### src/rtl/kl8e_keyboard.sv
// kl8e_keyboard: PDP-8 console keyboard receiver (KL8E, IOT device 03).
// Deserialises 8N1 async serial from rx into a receive buffer and raises
// kbd_flag. It also decodes the IOT 603x instructions for AC transfer, skip
// and flag control.
//
// Ports:
//   SYSCLK            system clock, all state on the rising edge
//   RESET             asynchronous active-high reset
//   rx                serial input, idle high, asynchronous to SYSCLK
//   iot/iot_dev/iot_op  IOT strobe, device field IR[8:3], op bits IR[2:0]
//   ac_in             current AC
//   ac_out/ac_we      value to load into AC, and its load enable
//   skip              skip the next instruction
//   kbd_flag          byte available
//   frame_err         sticky: stop bit sampled low
//   overrun           sticky: byte completed while the flag was still set
//   irq               interrupt request
//
// Optional feature macro: KL8E_INT_EN. When it is defined, the block has an
// interrupt-enable register written by KIE, and irq = kbd_flag & ie
// (registered). When it is undefined, irq is tied to 0.
module kl8e_keyboard #(
  parameter int unsigned CLKS_PER_BIT = 109,
  parameter logic [5:0]  DEVICE       = 6'o03
) (
  input  logic        SYSCLK,
  input  logic        RESET,
  input  logic        rx,
  input  logic        iot,
  input  logic [5:0]  iot_dev,
  input  logic [2:0]  iot_op,
  input  logic [11:0] ac_in,
  output logic [11:0] ac_out,
  output logic        ac_we,
  output logic        skip,
  output logic        kbd_flag,
  output logic        frame_err,
  output logic        overrun,
  output logic        irq
);

  localparam int unsigned CntW = $clog2(CLKS_PER_BIT);
  localparam logic [CntW-1:0] BitLoad  = CntW'(CLKS_PER_BIT - 1);
  localparam logic [CntW-1:0] HalfLoad = CntW'(CLKS_PER_BIT / 2 - 1);

  typedef enum logic [2:0] {StIdle, StStart, StData, StStop, StBreak} state_e;

  state_e          state_q, state_d;
  logic [CntW-1:0] cnt_q, cnt_d;
  logic [2:0]      bit_idx_q, bit_idx_d;
  logic [7:0]      shreg_q, shreg_d;
  logic [7:0]      data_q, data_d;
  logic            rx_meta_q, rx_sync_q;
  logic            flag_q, flag_d;
  logic            frame_err_q, frame_err_d;
  logic            overrun_q, overrun_d;
  logic            sel, flag_clr;

  // IOT decode: purely combinational from the op bits and current state.
  assign sel = iot && (iot_dev == DEVICE);

  always_comb begin
    ac_out   = 12'd0;
    ac_we    = 1'b0;
    skip     = 1'b0;
    flag_clr = 1'b0;
    if (sel) begin
      unique case (iot_op)
        3'd0: flag_clr = 1'b1;
        3'd1: skip = flag_q;
        3'd2: begin
          ac_we    = 1'b1;
          flag_clr = 1'b1;
        end
        3'd3: begin
          skip     = flag_q;
          flag_clr = 1'b1;
        end
        3'd4: begin
          ac_we  = 1'b1;
          ac_out = ac_in | {4'b0, data_q};
        end
        3'd5: ;  // KIE: handled by the interrupt-enable logic when present
        3'd6: begin
          ac_we    = 1'b1;
          ac_out   = {4'b0, data_q};
          flag_clr = 1'b1;
        end
        3'd7: begin
          skip     = flag_q;
          ac_we    = 1'b1;
          ac_out   = {4'b0, data_q};
          flag_clr = 1'b1;
        end
      endcase
    end
  end

  // Receive FSM; a completing byte overrides a same-cycle flag clear.
  always_comb begin
    state_d     = state_q;
    cnt_d       = cnt_q;
    bit_idx_d   = bit_idx_q;
    shreg_d     = shreg_q;
    data_d      = data_q;
    flag_d      = flag_clr ? 1'b0 : flag_q;
    frame_err_d = frame_err_q;
    overrun_d   = overrun_q;
    unique case (state_q)
      StIdle: begin
        if (!rx_sync_q) begin
          state_d = StStart;
          cnt_d   = HalfLoad;
        end
      end
      StStart: begin
        if (cnt_q != '0) begin
          cnt_d = cnt_q - CntW'(1);
        end else if (!rx_sync_q) begin
          state_d   = StData;
          cnt_d     = BitLoad;
          bit_idx_d = 3'd0;
        end else begin
          state_d = StIdle;
        end
      end
      StData: begin
        if (cnt_q != '0) begin
          cnt_d = cnt_q - CntW'(1);
        end else begin
          shreg_d   = {rx_sync_q, shreg_q[7:1]};
          cnt_d     = BitLoad;
          bit_idx_d = bit_idx_q + 3'd1;
          if (bit_idx_q == 3'd7) state_d = StStop;
        end
      end
      StStop: begin
        if (cnt_q != '0) begin
          cnt_d = cnt_q - CntW'(1);
        end else if (rx_sync_q) begin
          data_d  = shreg_q;
          flag_d  = 1'b1;
          if (flag_q && !flag_clr) overrun_d = 1'b1;
          state_d = StIdle;
        end else begin
          frame_err_d = 1'b1;
          state_d     = StBreak;
        end
      end
      StBreak: begin
        if (rx_sync_q) state_d = StIdle;
      end
      default: state_d = StIdle;
    endcase
  end

  always_ff @(posedge SYSCLK or posedge RESET) begin
    if (RESET) begin
      rx_meta_q   <= 1'b1;
      rx_sync_q   <= 1'b1;
      state_q     <= StIdle;
      cnt_q       <= '0;
      bit_idx_q   <= 3'd0;
      shreg_q     <= 8'd0;
      data_q      <= 8'd0;
      flag_q      <= 1'b0;
      frame_err_q <= 1'b0;
      overrun_q   <= 1'b0;
    end else begin
      rx_meta_q   <= rx;
      rx_sync_q   <= rx_meta_q;
      state_q     <= state_d;
      cnt_q       <= cnt_d;
      bit_idx_q   <= bit_idx_d;
      shreg_q     <= shreg_d;
      data_q      <= data_d;
      flag_q      <= flag_d;
      frame_err_q <= frame_err_d;
      overrun_q   <= overrun_d;
    end
  end

  assign kbd_flag  = flag_q;
  assign frame_err = frame_err_q;
  assign overrun   = overrun_q;

`ifdef KL8E_INT_EN
  logic ie_q, ie_d, irq_q, irq_d;

  always_comb begin
    ie_d  = ie_q;
    if (sel && (iot_op == 3'd5)) ie_d = ac_in[0];
    irq_d = flag_q & ie_q;
  end

  always_ff @(posedge SYSCLK or posedge RESET) begin
    if (RESET) begin
      ie_q  <= 1'b1;
      irq_q <= 1'b0;
    end else begin
      ie_q  <= ie_d;
      irq_q <= irq_d;
    end
  end

  assign irq = irq_q;
`else
  assign irq = 1'b0;
`endif

endmodule
### config.mk
export PLATFORM = asap7
export DESIGN_NAME = kl8e_keyboard
export DESIGN_NICKNAME = d
export VERILOG_FILES = /design/src/rtl/kl8e_keyboard.sv
export SDC_FILE = /design/constraint.sdc
export NUM_CORES = 1
export LEC_CHECK = 0
export BUFFER_PORTS_ARGS = -buffer_cell BUFx3_ASAP7_75t_R
export CAP_MARGIN = 10
export CORE_ASPECT_RATIO = 0.9
export CORE_MARGIN = 0.75
export CORE_UTILIZATION = 47
export CORNER = WC
export CTS_CLUSTER_SIZE = 16
export DETAILED_ROUTE_END_ITERATION = 8
export PLACE_DENSITY = 0.82
export SETUP_SLACK_MARGIN = 30.0
export SLEW_MARGIN = 30
export SYNTH_ARGS = -nofsm -noshare
export SYNTH_HDL_FRONTEND = slang
export SYNTH_SLANG_ARGS = --single-unit
### constraint.sdc
# times in ps, capacitances in fF
create_clock -name SYSCLK -period 570 [get_ports SYSCLK]
set_clock_uncertainty 20 [all_clocks]
set_input_delay 0 -clock SYSCLK [delete_from_list [all_inputs] [get_ports SYSCLK]]
set_output_delay 0 -clock SYSCLK [all_outputs]
set_load 1 [all_outputs]
* Word level (Yosys, flattened, before mapping) *
Index checks and enable logic that the tools add are counted.

word-level totals
  bits in registers = 34
  latch bits = 0
  memory bits (writable) = 0
  memory bits (read-only) = 0
  bits of input ports = 25
  output and inout bits = 18
  memories = 0

operators by class
  add/subtract/negate cells = 2
  $mul = 0
  div/mod/pow operators = 0
  magnitude comparators = 0
  equal/unequal tests = 21
  shift-type cells = 0
  multiplexer cells = 31
  bitwise logic cells = 3
  reduce and logical (&&, ||, !) cells = 19

operator list
  operator                                                             count
  7-bit two-way mux                                                    5
  3-bit two-way mux                                                    10
  7-bit case mux with 4 select lines                                   1
  12-bit case mux with 2 select lines                                  1
  2-bit != test (second input constant)                                8
  3-bit == test (second input constant)                                5
  3-bit case mux with 5 select lines                                   1
  3-bit by 2-bit == test with 1-bit output (second input constant)     4
  12-bit two-way mux                                                   1
  12-bit by 8-bit bitwise OR with 12-bit output                        1
  4-bit AND reduction                                                  3
  1-bit two-way mux                                                    10
  7-bit nonzero test                                                   1
  7-bit by 1-bit subtractor with 7-bit output (second input constant)  1
  3-bit by 1-bit == test with 1-bit output (second input constant)     2
  6-bit by 2-bit == test with 1-bit output (second input constant)     1
  3-bit logical NOT                                                    2
  3-bit case mux with 2 select lines                                   1
  3-bit AND reduction                                                  2
  6-bit AND reduction                                                  1
  5-bit OR reduction                                                   1
  4-bit nonzero test                                                   1
  4-bit OR reduction                                                   1
  3-bit by 1-bit adder with 3-bit output (second input constant)       1
  9 further kinds                                                      11

* Depth between registers and ports, before layout *
Gate-level depths: netlist of the first run.

  depth in word-level cells = 8
  depth in mapped cells = 7
  gate-level depth less buffers = 5

* Least setup slack after synthesis of the first run *
OpenSTA, ideal clock, no wires.

  kind = reg2reg
  start = register cnt_q[2]
  end = register cnt_q[3]
  arrival = 390.4 ps
  required time = 517.0 ps
  slack = 126.7 ps
  cell stages (with the launch flop) = 7
  path through = DFFASRHQNx1 > AND5x2 > AOI211x1 > AOI21x1 > AO21x1 > AO32x1 > BUFx3

between the ends
  cells in the longest elaborated chain, start to end = 3
  elaborated cells between the ends (all ways) = 9

ends and longest elaborated chain
  element                                                                            line  text
  start: declaration                                                                 49    logic [CntW-1:0] cnt_q, cnt_d;
  start signal: assignment                                                           173   cnt_q <= cnt_d;
  7-bit by 1-bit subtractor with 7-bit output or 7-bit nonzero test (tied branches)  n/a
  7-bit two-way mux (tied with other cells)                                          138   if (cnt_q != '0) begin
  7-bit case mux with 4 select lines or 4-bit AND reduction (tied branches)          n/a

Parallel ways exist; a longest one is shown, timed or not. The select of a mux whose other input is x is not followed.
A chain may end at the register's enable or synchronous reset.

* Worst setup path after layout of the first run *
  start = register state_q[1]
  end = register bit_idx_q[0]

between the ends
  cells in the longest elaborated chain, start to end = 3
  elaborated cells between the ends (all ways) = 8

ends and longest elaborated chain
  element                                                                                               line  text
  start: declaration                                                                                    48    state_e state_q, state_d;
  start signal: assignment                                                                              161   state_q <= StIdle;
  start signal: assignment                                                                              172   state_q <= state_d;
  3-bit by 1-bit == test with 1-bit output or 3-bit by 2-bit == test with 1-bit output (tied branches)  109   unique case (state_q)
  2-bit != test (no source line) or 2-bit nonzero test (tied branches)                                  n/a
  4-bit AND reduction (no source line)                                                                  n/a
  end signal: assignment                                                                                174   bit_idx_q <= bit_idx_d;
  end: declaration                                                                                      50    logic [2:0] bit_idx_q, bit_idx_d;

Parallel ways exist; a longest one is shown, timed or not.

==> impl_metrics.csv, run 1 <==
group,metric,value,unit
place,dpl.hpwl,367,um
floorplan,io_pins,43,
detailed_routing,maxUsedRoutingLayer,"M5",
critical_path,cp_data_arrival_time,497,ps
critical_path,crit_type,"flip-flop to flip-flop",
final_layout,antenna_cells,0,
yosys,yosys_most_used_dff,"DFFASRHQNx1",
final_layout,nFillCells,300,
critical_path,crit_path_cell_trace,"INVx1 > AND3x1 > NAND2x1 > NAND2x1 > OA21x2",
power,p_leak,431,nW
detailed_routing,routedWlPerCell,1.45,um
yosys,syn-cell-area,27.2,sq um
clocking,h-tree-depth,2,
yosys,postSynthAreaPerCell,0.145,sq um
critical_path,crit_required,599,ps
yosys,synth_top_cell_area_share,47.3,%
yosys,synth_seq_cells,34,
sta,fin_crit_sh,82.1,%
detailed_routing,m4_length,53,um
status,status,"completed",
sta,fin_ws,102,ps
final_layout,drive_gt1_share,34.8,%
clocking,clock_sinks,34,
critical_path,endpoint_kind,"flip-flop",
floorplan,die_w,9.52,um
power,powerDensity,2300,nW/um^2
global_routing,grt_overflow,0,
global_routing,grt_max_degree,16,
critical_path,worst_path_max_delay_cell,"DFFASRHQNx1",
detailed_routing,dr.pass1.iters,2,
yosys,ys_warn_count,1,
yosys,synthDistinctLibCells,29,
floorplan,row_count,26,
global_routing,grt_pass1_vias,1733,
clocking,cts_tree,"built",
place,port_buffers,41,
global_routing,grt_usage,7.40,%
yosys,postSynthCellCount,188,
clocking,root_buffer,"BUFx2",
sta,slew_viol_final,0,
detailed_routing,dr_total_vias,2013,
place,preCtsSetupSlack,112,ps
floorplan,die_h,8.72,um
detailed_routing,drt-total-wl,476,um
sta,finalSetupViolations,0,
floorplan,die_area,83.1,sq um
yosys,ys_top_cells_by_count,"DFFASRHQNx1, AOI21x1, INVx1, NAND2x1",
sta,hold_violations,0,
power,irDropWorstVdd,0.941,mV
critical_path,cp-start-kind,"flip-flop",
yosys,synth_area_leaders,"DFFASRHQNx1, AOI21x1, NAND2x1, AND2x2, AND3x1",
critical_path,cpPeakStageDelay,127,ps
clocking,ctsResizeCount,0,
sta,rsz0062_at_grt,"no",
sta,min_period,468,ps
job,drv_cap,0,
worst_hold_path,min_path_type,"input pin to async pin",
sta,fin_tns_setup,0,ps
yosys,yosysSeqAreaShare,47.3,%
floorplan,initial_core_util,48.5,%
final_layout,syn2layout_area_growth,29.3,%
critical_path,critPathMostFrequentCell,"NAND2x1",
critical_path,crit_fanout,11,
global_routing,grt_pass1_wl,794,um
floorplan,core,56.1,sq um
clocking,insertion_delay,76,ps
sta,max_freq,2140,MHz
yosys,async_reset_ff_share,100,%
detailed_routing,ant_nets,0,
clocking,clk_pin_slew,51,ps
final_layout,finalNetCount,300,
sta,slew_headroom,47.1,%
yosys,synthMostInstantiatedCell,"DFFASRHQNx1",
detailed_routing,vias_per_cell,6.14,
detailed_routing,first_iter_violations,61,
clocking,postCtsSetupBuffers,0,
detailed_routing,wl_m3,214,um
place,place.gp.congestion,0.533,
detailed_routing,wl_m2,196,um
clocking,numCtsBuffers,5,
detailed_routing,drc,0,
sta,tightest_slew,169,ps
yosys,synth_top_cell_by_area,"DFFASRHQNx1",
clocking,cts_buffer_depth,2,
-- power breakdown --
part           leakage (nW)  total [W]  switching (W)  internal [W]
clock network          13.7  0.0000362      0.0000182     0.0000181
logic                   348  0.0000107     0.00000510    0.00000527
registers              68.5  0.0000339    0.000000300     0.0000335
-- metal layers --
layer	GRT usage (%)	up-vias
M7	0	-
M6	0	0
M2	19.0	1112
M1	-	779
M4	2.25	13
M5	2.42	0
M3	12.9	109
-- metrics by stage --
| stage | utilization (%) | cells | instance area, sq um | power [W] | hold WS (ps) |
|---|---|---|---|---|---|
| 2_1_floorplan | - | 221 | 28.7 | 0.0000397 | -38.9 |
| 3_3_place_gp | 59.0 | 305 | 33.1 | 0.0000436 | -15.2 |
| 3_5_place_dp | 59.6 | 307 | 33.4 | 0.0000443 | -15.1 |
| 4_1_cts | 62.8 | 328 | 35.2 | 0.0000817 | 2.22 |
| 5_1_grt | 62.8 | 328 | 35.2 | 0.0000839 | 2.34 |
| 6_report | 62.8 | 328 | 35.2 | 0.0000808 | 6.08 |
-- cells in the final DEF, fill, tap and decap left out, types with 2 or more instances in the layout --
| cell type | n |
|---|---|
| AND2x2 | 16 |
| AND3x1 | 16 |
| AND4x1 | 4 |
| AO21x1 | 14 |
| AO32x1 | 2 |
| AOI211x1 | 2 |
| AOI21x1 | 26 |
| BUFx10 | 2 |
| BUFx2 | 18 |
| BUFx3 | 41 |
| DFFASRHQNx1 | 34 |
| INVx1 | 17 |
| NAND2x1 | 18 |
| OA21x2 | 7 |
| OAI21x1 | 3 |
| OR3x1 | 4 |
| OR4x1 | 2 |
| TIEHIx1 | 34 |
-- layout make-up --
class	instances	area (sq um)	area share, %
Timing Repair Buffer	56	4.88	13.9
Tap cell	52	1.52	4.31
Multi-Input combinational cell	125	12.8	36.2
Sequential cell	34	12.9	36.6
Inverter	18	0.802	2.28
Clock buffer	7	0.744	2.11
Clock inverter	1	0.0875	0.248
Tie cell	35	1.53	4.35
-- logic make-up (layout without fill, tap and decap cells) --
group                    count (synthesis)  after routing  share of synthesized area (%)
other                                    2             35                          0.321
AND/OR/NAND/NOR                         64             64                           21.7
flip-flops                              34             34                           47.3
adder cells (fa/ha/maj)                  1              1                          0.482
buffers and inverters                   27             82                           5.51
AO/OA/AOI/OAI                           59             59                           24.1
XOR/XNOR                                 1              1                          0.589
-- flip-flops by register name, summed over array words and instances (netlist names), 3 cells and up --
signal / count
data_q: 8
shreg_q: 8
cnt_q: 7
bit_idx_q: 3
state_q: 3
-- worst max-delay path, delay by kind of cell, from the launching register on --
kind / cells / cell delay [ps]
DFF: 1 / 127
buffers and inverters: 1 / 49
AOI/OAI and AO/OA: 1 / 37
and+or+nand+nor: 3 / 207
-- final timing paths --
kind                             from           end  slack (ps)  cells past startpoint
hold reg to reg             rx_meta_q     rx_sync_q          48                      1
max in group asynchronous       RESET     rx_meta_q         425                      7
min in group SYSCLK         iot_op[2]      kbd_flag           7                      6
hold / removal                  RESET     data_q[6]           6                      6
setup / recovery           state_q[1]  bit_idx_q[0]         102                      5
setup reg to reg           state_q[1]  bit_idx_q[0]         102                      5
-- timing repair --
item | in CTS | in global routing
hold endpoints to repair | 37 | 0
endpoints found under the setup margin | 0 | 0
hold buffers | 13 | 0
Note: power is estimated with default switching activity, not from simulation.
==> run 2, diff against run 1 <==
ABC_AREA = 1   (was not set)
PLACE_DENSITY = 0.81   (was 0.82)
clock period = 466 ps   (was 570 ps; I/O delays follow)
==> impl_metrics.csv, run 2 <==
group,metric,value,unit
critical_path,startpoint,"cnt_q[1]",
final_layout,postLayoutCoreUtil,61.1,%
floorplan,row_count,29,
clocking,root_buffer,"BUFx2",
final_layout,final_area,42.1,sq um
yosys,yosys_most_used_dff,"DFFASRHQNx1",
detailed_routing,ant_nets,0,
final_layout,antenna_cells,0,
sta,rsz0062_at_grt,"no",
final_layout,multi_input_area,17.0,sq um
critical_path,crit_type,"flip-flop to flip-flop",
yosys,postSynthAreaPerCell,0.136,sq um
global_routing,grt_usage,7.42,%
power,pwr-share-clk,44.6,%
yosys,ys_warn_count,1,
critical_path,reg2reg_from,"cnt_q[1]",
final_layout,drive_gt1_share,32.8,%
clocking,cts_tree,"built",
sta,tightest_slew,161,ps
yosys,synthDistinctLibCells,29,
detailed_routing,dr_total_vias,2303,
final_layout,reg_top3,"data_q (8), shreg_q (8), cnt_q (7)",
floorplan,die_w,10.3,um
final_layout,final_common_cell,"OAI21x1",
floorplan,die_h,9.45,um
power,powerDensity,2440,nW/um^2
sta,finalSetupViolations,0,
global_routing,grt_pass1_wl,970,um
sta,slew_viol_final,0,
final_layout,finalNetCount,368,
clocking,clk_pin_slew,53,ps
sta,fin_crit_sh,90.6,%
place,place.gp.congestion,0.546,
sta,slew_headroom,49.8,%
critical_path,cp_data_arrival_time,448,ps
final_layout,syn2layout_area_growth,27.5,%
critical_path,cp-start-kind,"flip-flop",
sta,max_freq,2370,MHz
clocking,h-tree-depth,2,
detailed_routing,drt-total-wl,551,um
sta,fin_ws,43.7,ps
place,placed_cell_area,39.9,sq um
critical_path,crit_required,492,ps
worst_hold_path,min_path_type,"input pin to async pin",
floorplan,io_pins,43,
power,irDropWorstVdd,1.17,mV
global_routing,grt_pass1_vias,2207,
final_layout,final_cell_mix,"OAI21x1, INVx1, BUFx3",
sta,fin_tns_setup,0,ps
floorplan,core,68.9,sq um
power,p_int,0.0000703,W
yosys,ys_top_cells_by_count,"OAI21x1, INVx1, DFFASRHQNx1",
detailed_routing,first_iter_violations,39,
final_layout,nFillCells,382,
detailed_routing,dr.pass1.iters,2,
yosys,syn-cell-area,33.0,sq um
place,preCtsSetupSlack,32.5,ps
global_routing,grt_overflow,0,
yosys,synth_seq_cells,34,
job,drv_cap,0,
clocking,cts_buffer_depth,2,
power,switchingPower,0.0000318,W
yosys,yosysSeqAreaShare,39.0,%
sta,min_period,422,ps
yosys,postSynthCellCount,243,
global_routing,grt_max_degree,16,
power,p_leak,502,nW
final_layout,register_area,12.9,sq um
yosys,synth_area_leaders,"DFFASRHQNx1, OAI21x1, INVx1, NAND2x1, NOR2x1",
sta,hold_violations,0,
clocking,insertion_delay,78,ps
power,sw_frac_of_total,31.0,%
status,status,"completed",
sta,whs,3.08,ps
yosys,async_reset_ff_share,100,%
yosys,synth_top_cell_area_share,39.0,%
critical_path,endpoint_kind,"flip-flop",
yosys,synth_top_cell_by_area,"DFFASRHQNx1",
clocking,numCtsBuffers,5,
yosys,synthMostInstantiatedCell,"OAI21x1",
detailed_routing,routedWlPerCell,1.37,um
critical_path,crit_fanout,13,
place,dpl.hpwl,446,um
power,p_seq_share,40.1,%
detailed_routing,vias_per_cell,5.73,
power,p_comb_share,15.3,%
place,port_buffers,41,
floorplan,initial_core_util,47.9,%
floorplan,die_area,97.7,sq um
clocking,clock_sinks,34,
detailed_routing,drc,0,
==> run 2: area by class of cell <==
class	instances	share of cell area (%)
Clock inverter	1	0.208
Inverter	51	5.61
Clock buffer	7	1.77
Multi-Input combinational cell	147	40.3
Tap cell	58	4.02
Tie cell	35	3.63
Timing Repair Buffer	69	13.9
Sequential cell	34	30.6
==> run 2: kinds of logic (layout without fill, tap and decap cells) <==
group           after synthesis  after routing  share of synthesized area [%]
other cells                   2             35                          0.265
flops                        34             34                           39.0
buf+inv                      60            128                           9.80
xor+xnor                      6              6                           2.91
fa+ha+maj                     1              1                          0.397
compound gates               76             76                           25.7
simple gates                 64             64                           21.9
==> run 2: worst paths after layout <==
check	endpoint	slack, ps	depth (start not counted)
worst max-delay path	data_q[7]	44	6
worst min-delay path	rx_meta_q	3	6
worst max register to register	data_q[7]	44	6
worst min register to register	rx_sync_q	38	1
max in group asynchronous	rx_sync_q	356	6
min in group SYSCLK	kbd_flag	4	6
==> run 2: what timing repair did <==
action | in CTS | in global routing
endpoints found under the setup margin | 11 | 4
hold buffers | 13 | 0
hold endpoints to repair | 37 | 0
resized for setup | 2 | 0
pin swaps | 0 | 1
setup buffers | 0 | 4
==> run 2: critical path: stages (launching register included) <==
cell and delay, ps:
DFFASRHQNx1 117, NAND2x2 35, NOR2x2 41, NAND2x2 30
BUFx3 57, OR2x6 63, OAI21x1 21
==> run 2: power groups by stage <==
stage	Clock [W]	Sequential [W]	Combinational [W]
after detailed placement	0	0.0000426	0.0000139
after global placement	0	0.0000426	0.0000131
after floorplan	0	0.0000427	0.00000798
final	0.0000458	0.0000412	0.0000157
after global routing	0.0000481	0.0000412	0.0000167
after CTS	0.0000460	0.0000412	0.0000156
==> run 2: through the flow <==
| stage | cells | power, W |
|---|---|---|
| 2_1_floorplan | 276 | 0.0000507 |
| 3_3_place_gp | 375 | 0.0000557 |
| 3_5_place_dp | 377 | 0.0000565 |
| 4_1_cts | 398 | 0.000103 |
| 5_1_grt | 402 | 0.000106 |
| 6_report | 402 | 0.000103 |
==> run 2: per-layer routing <==
layer / vias to the layer above / wire, um / global-route usage [%]
M3: 123 / 275 / 14.7
M6: 0 / 0 / 0
M7: - / 0 / 0
M5: 0 / 22 / 1.73
M2: 1225 / 207 / 17.4
M1: 920 / - / -
M4: 35 / 45 / 2.32
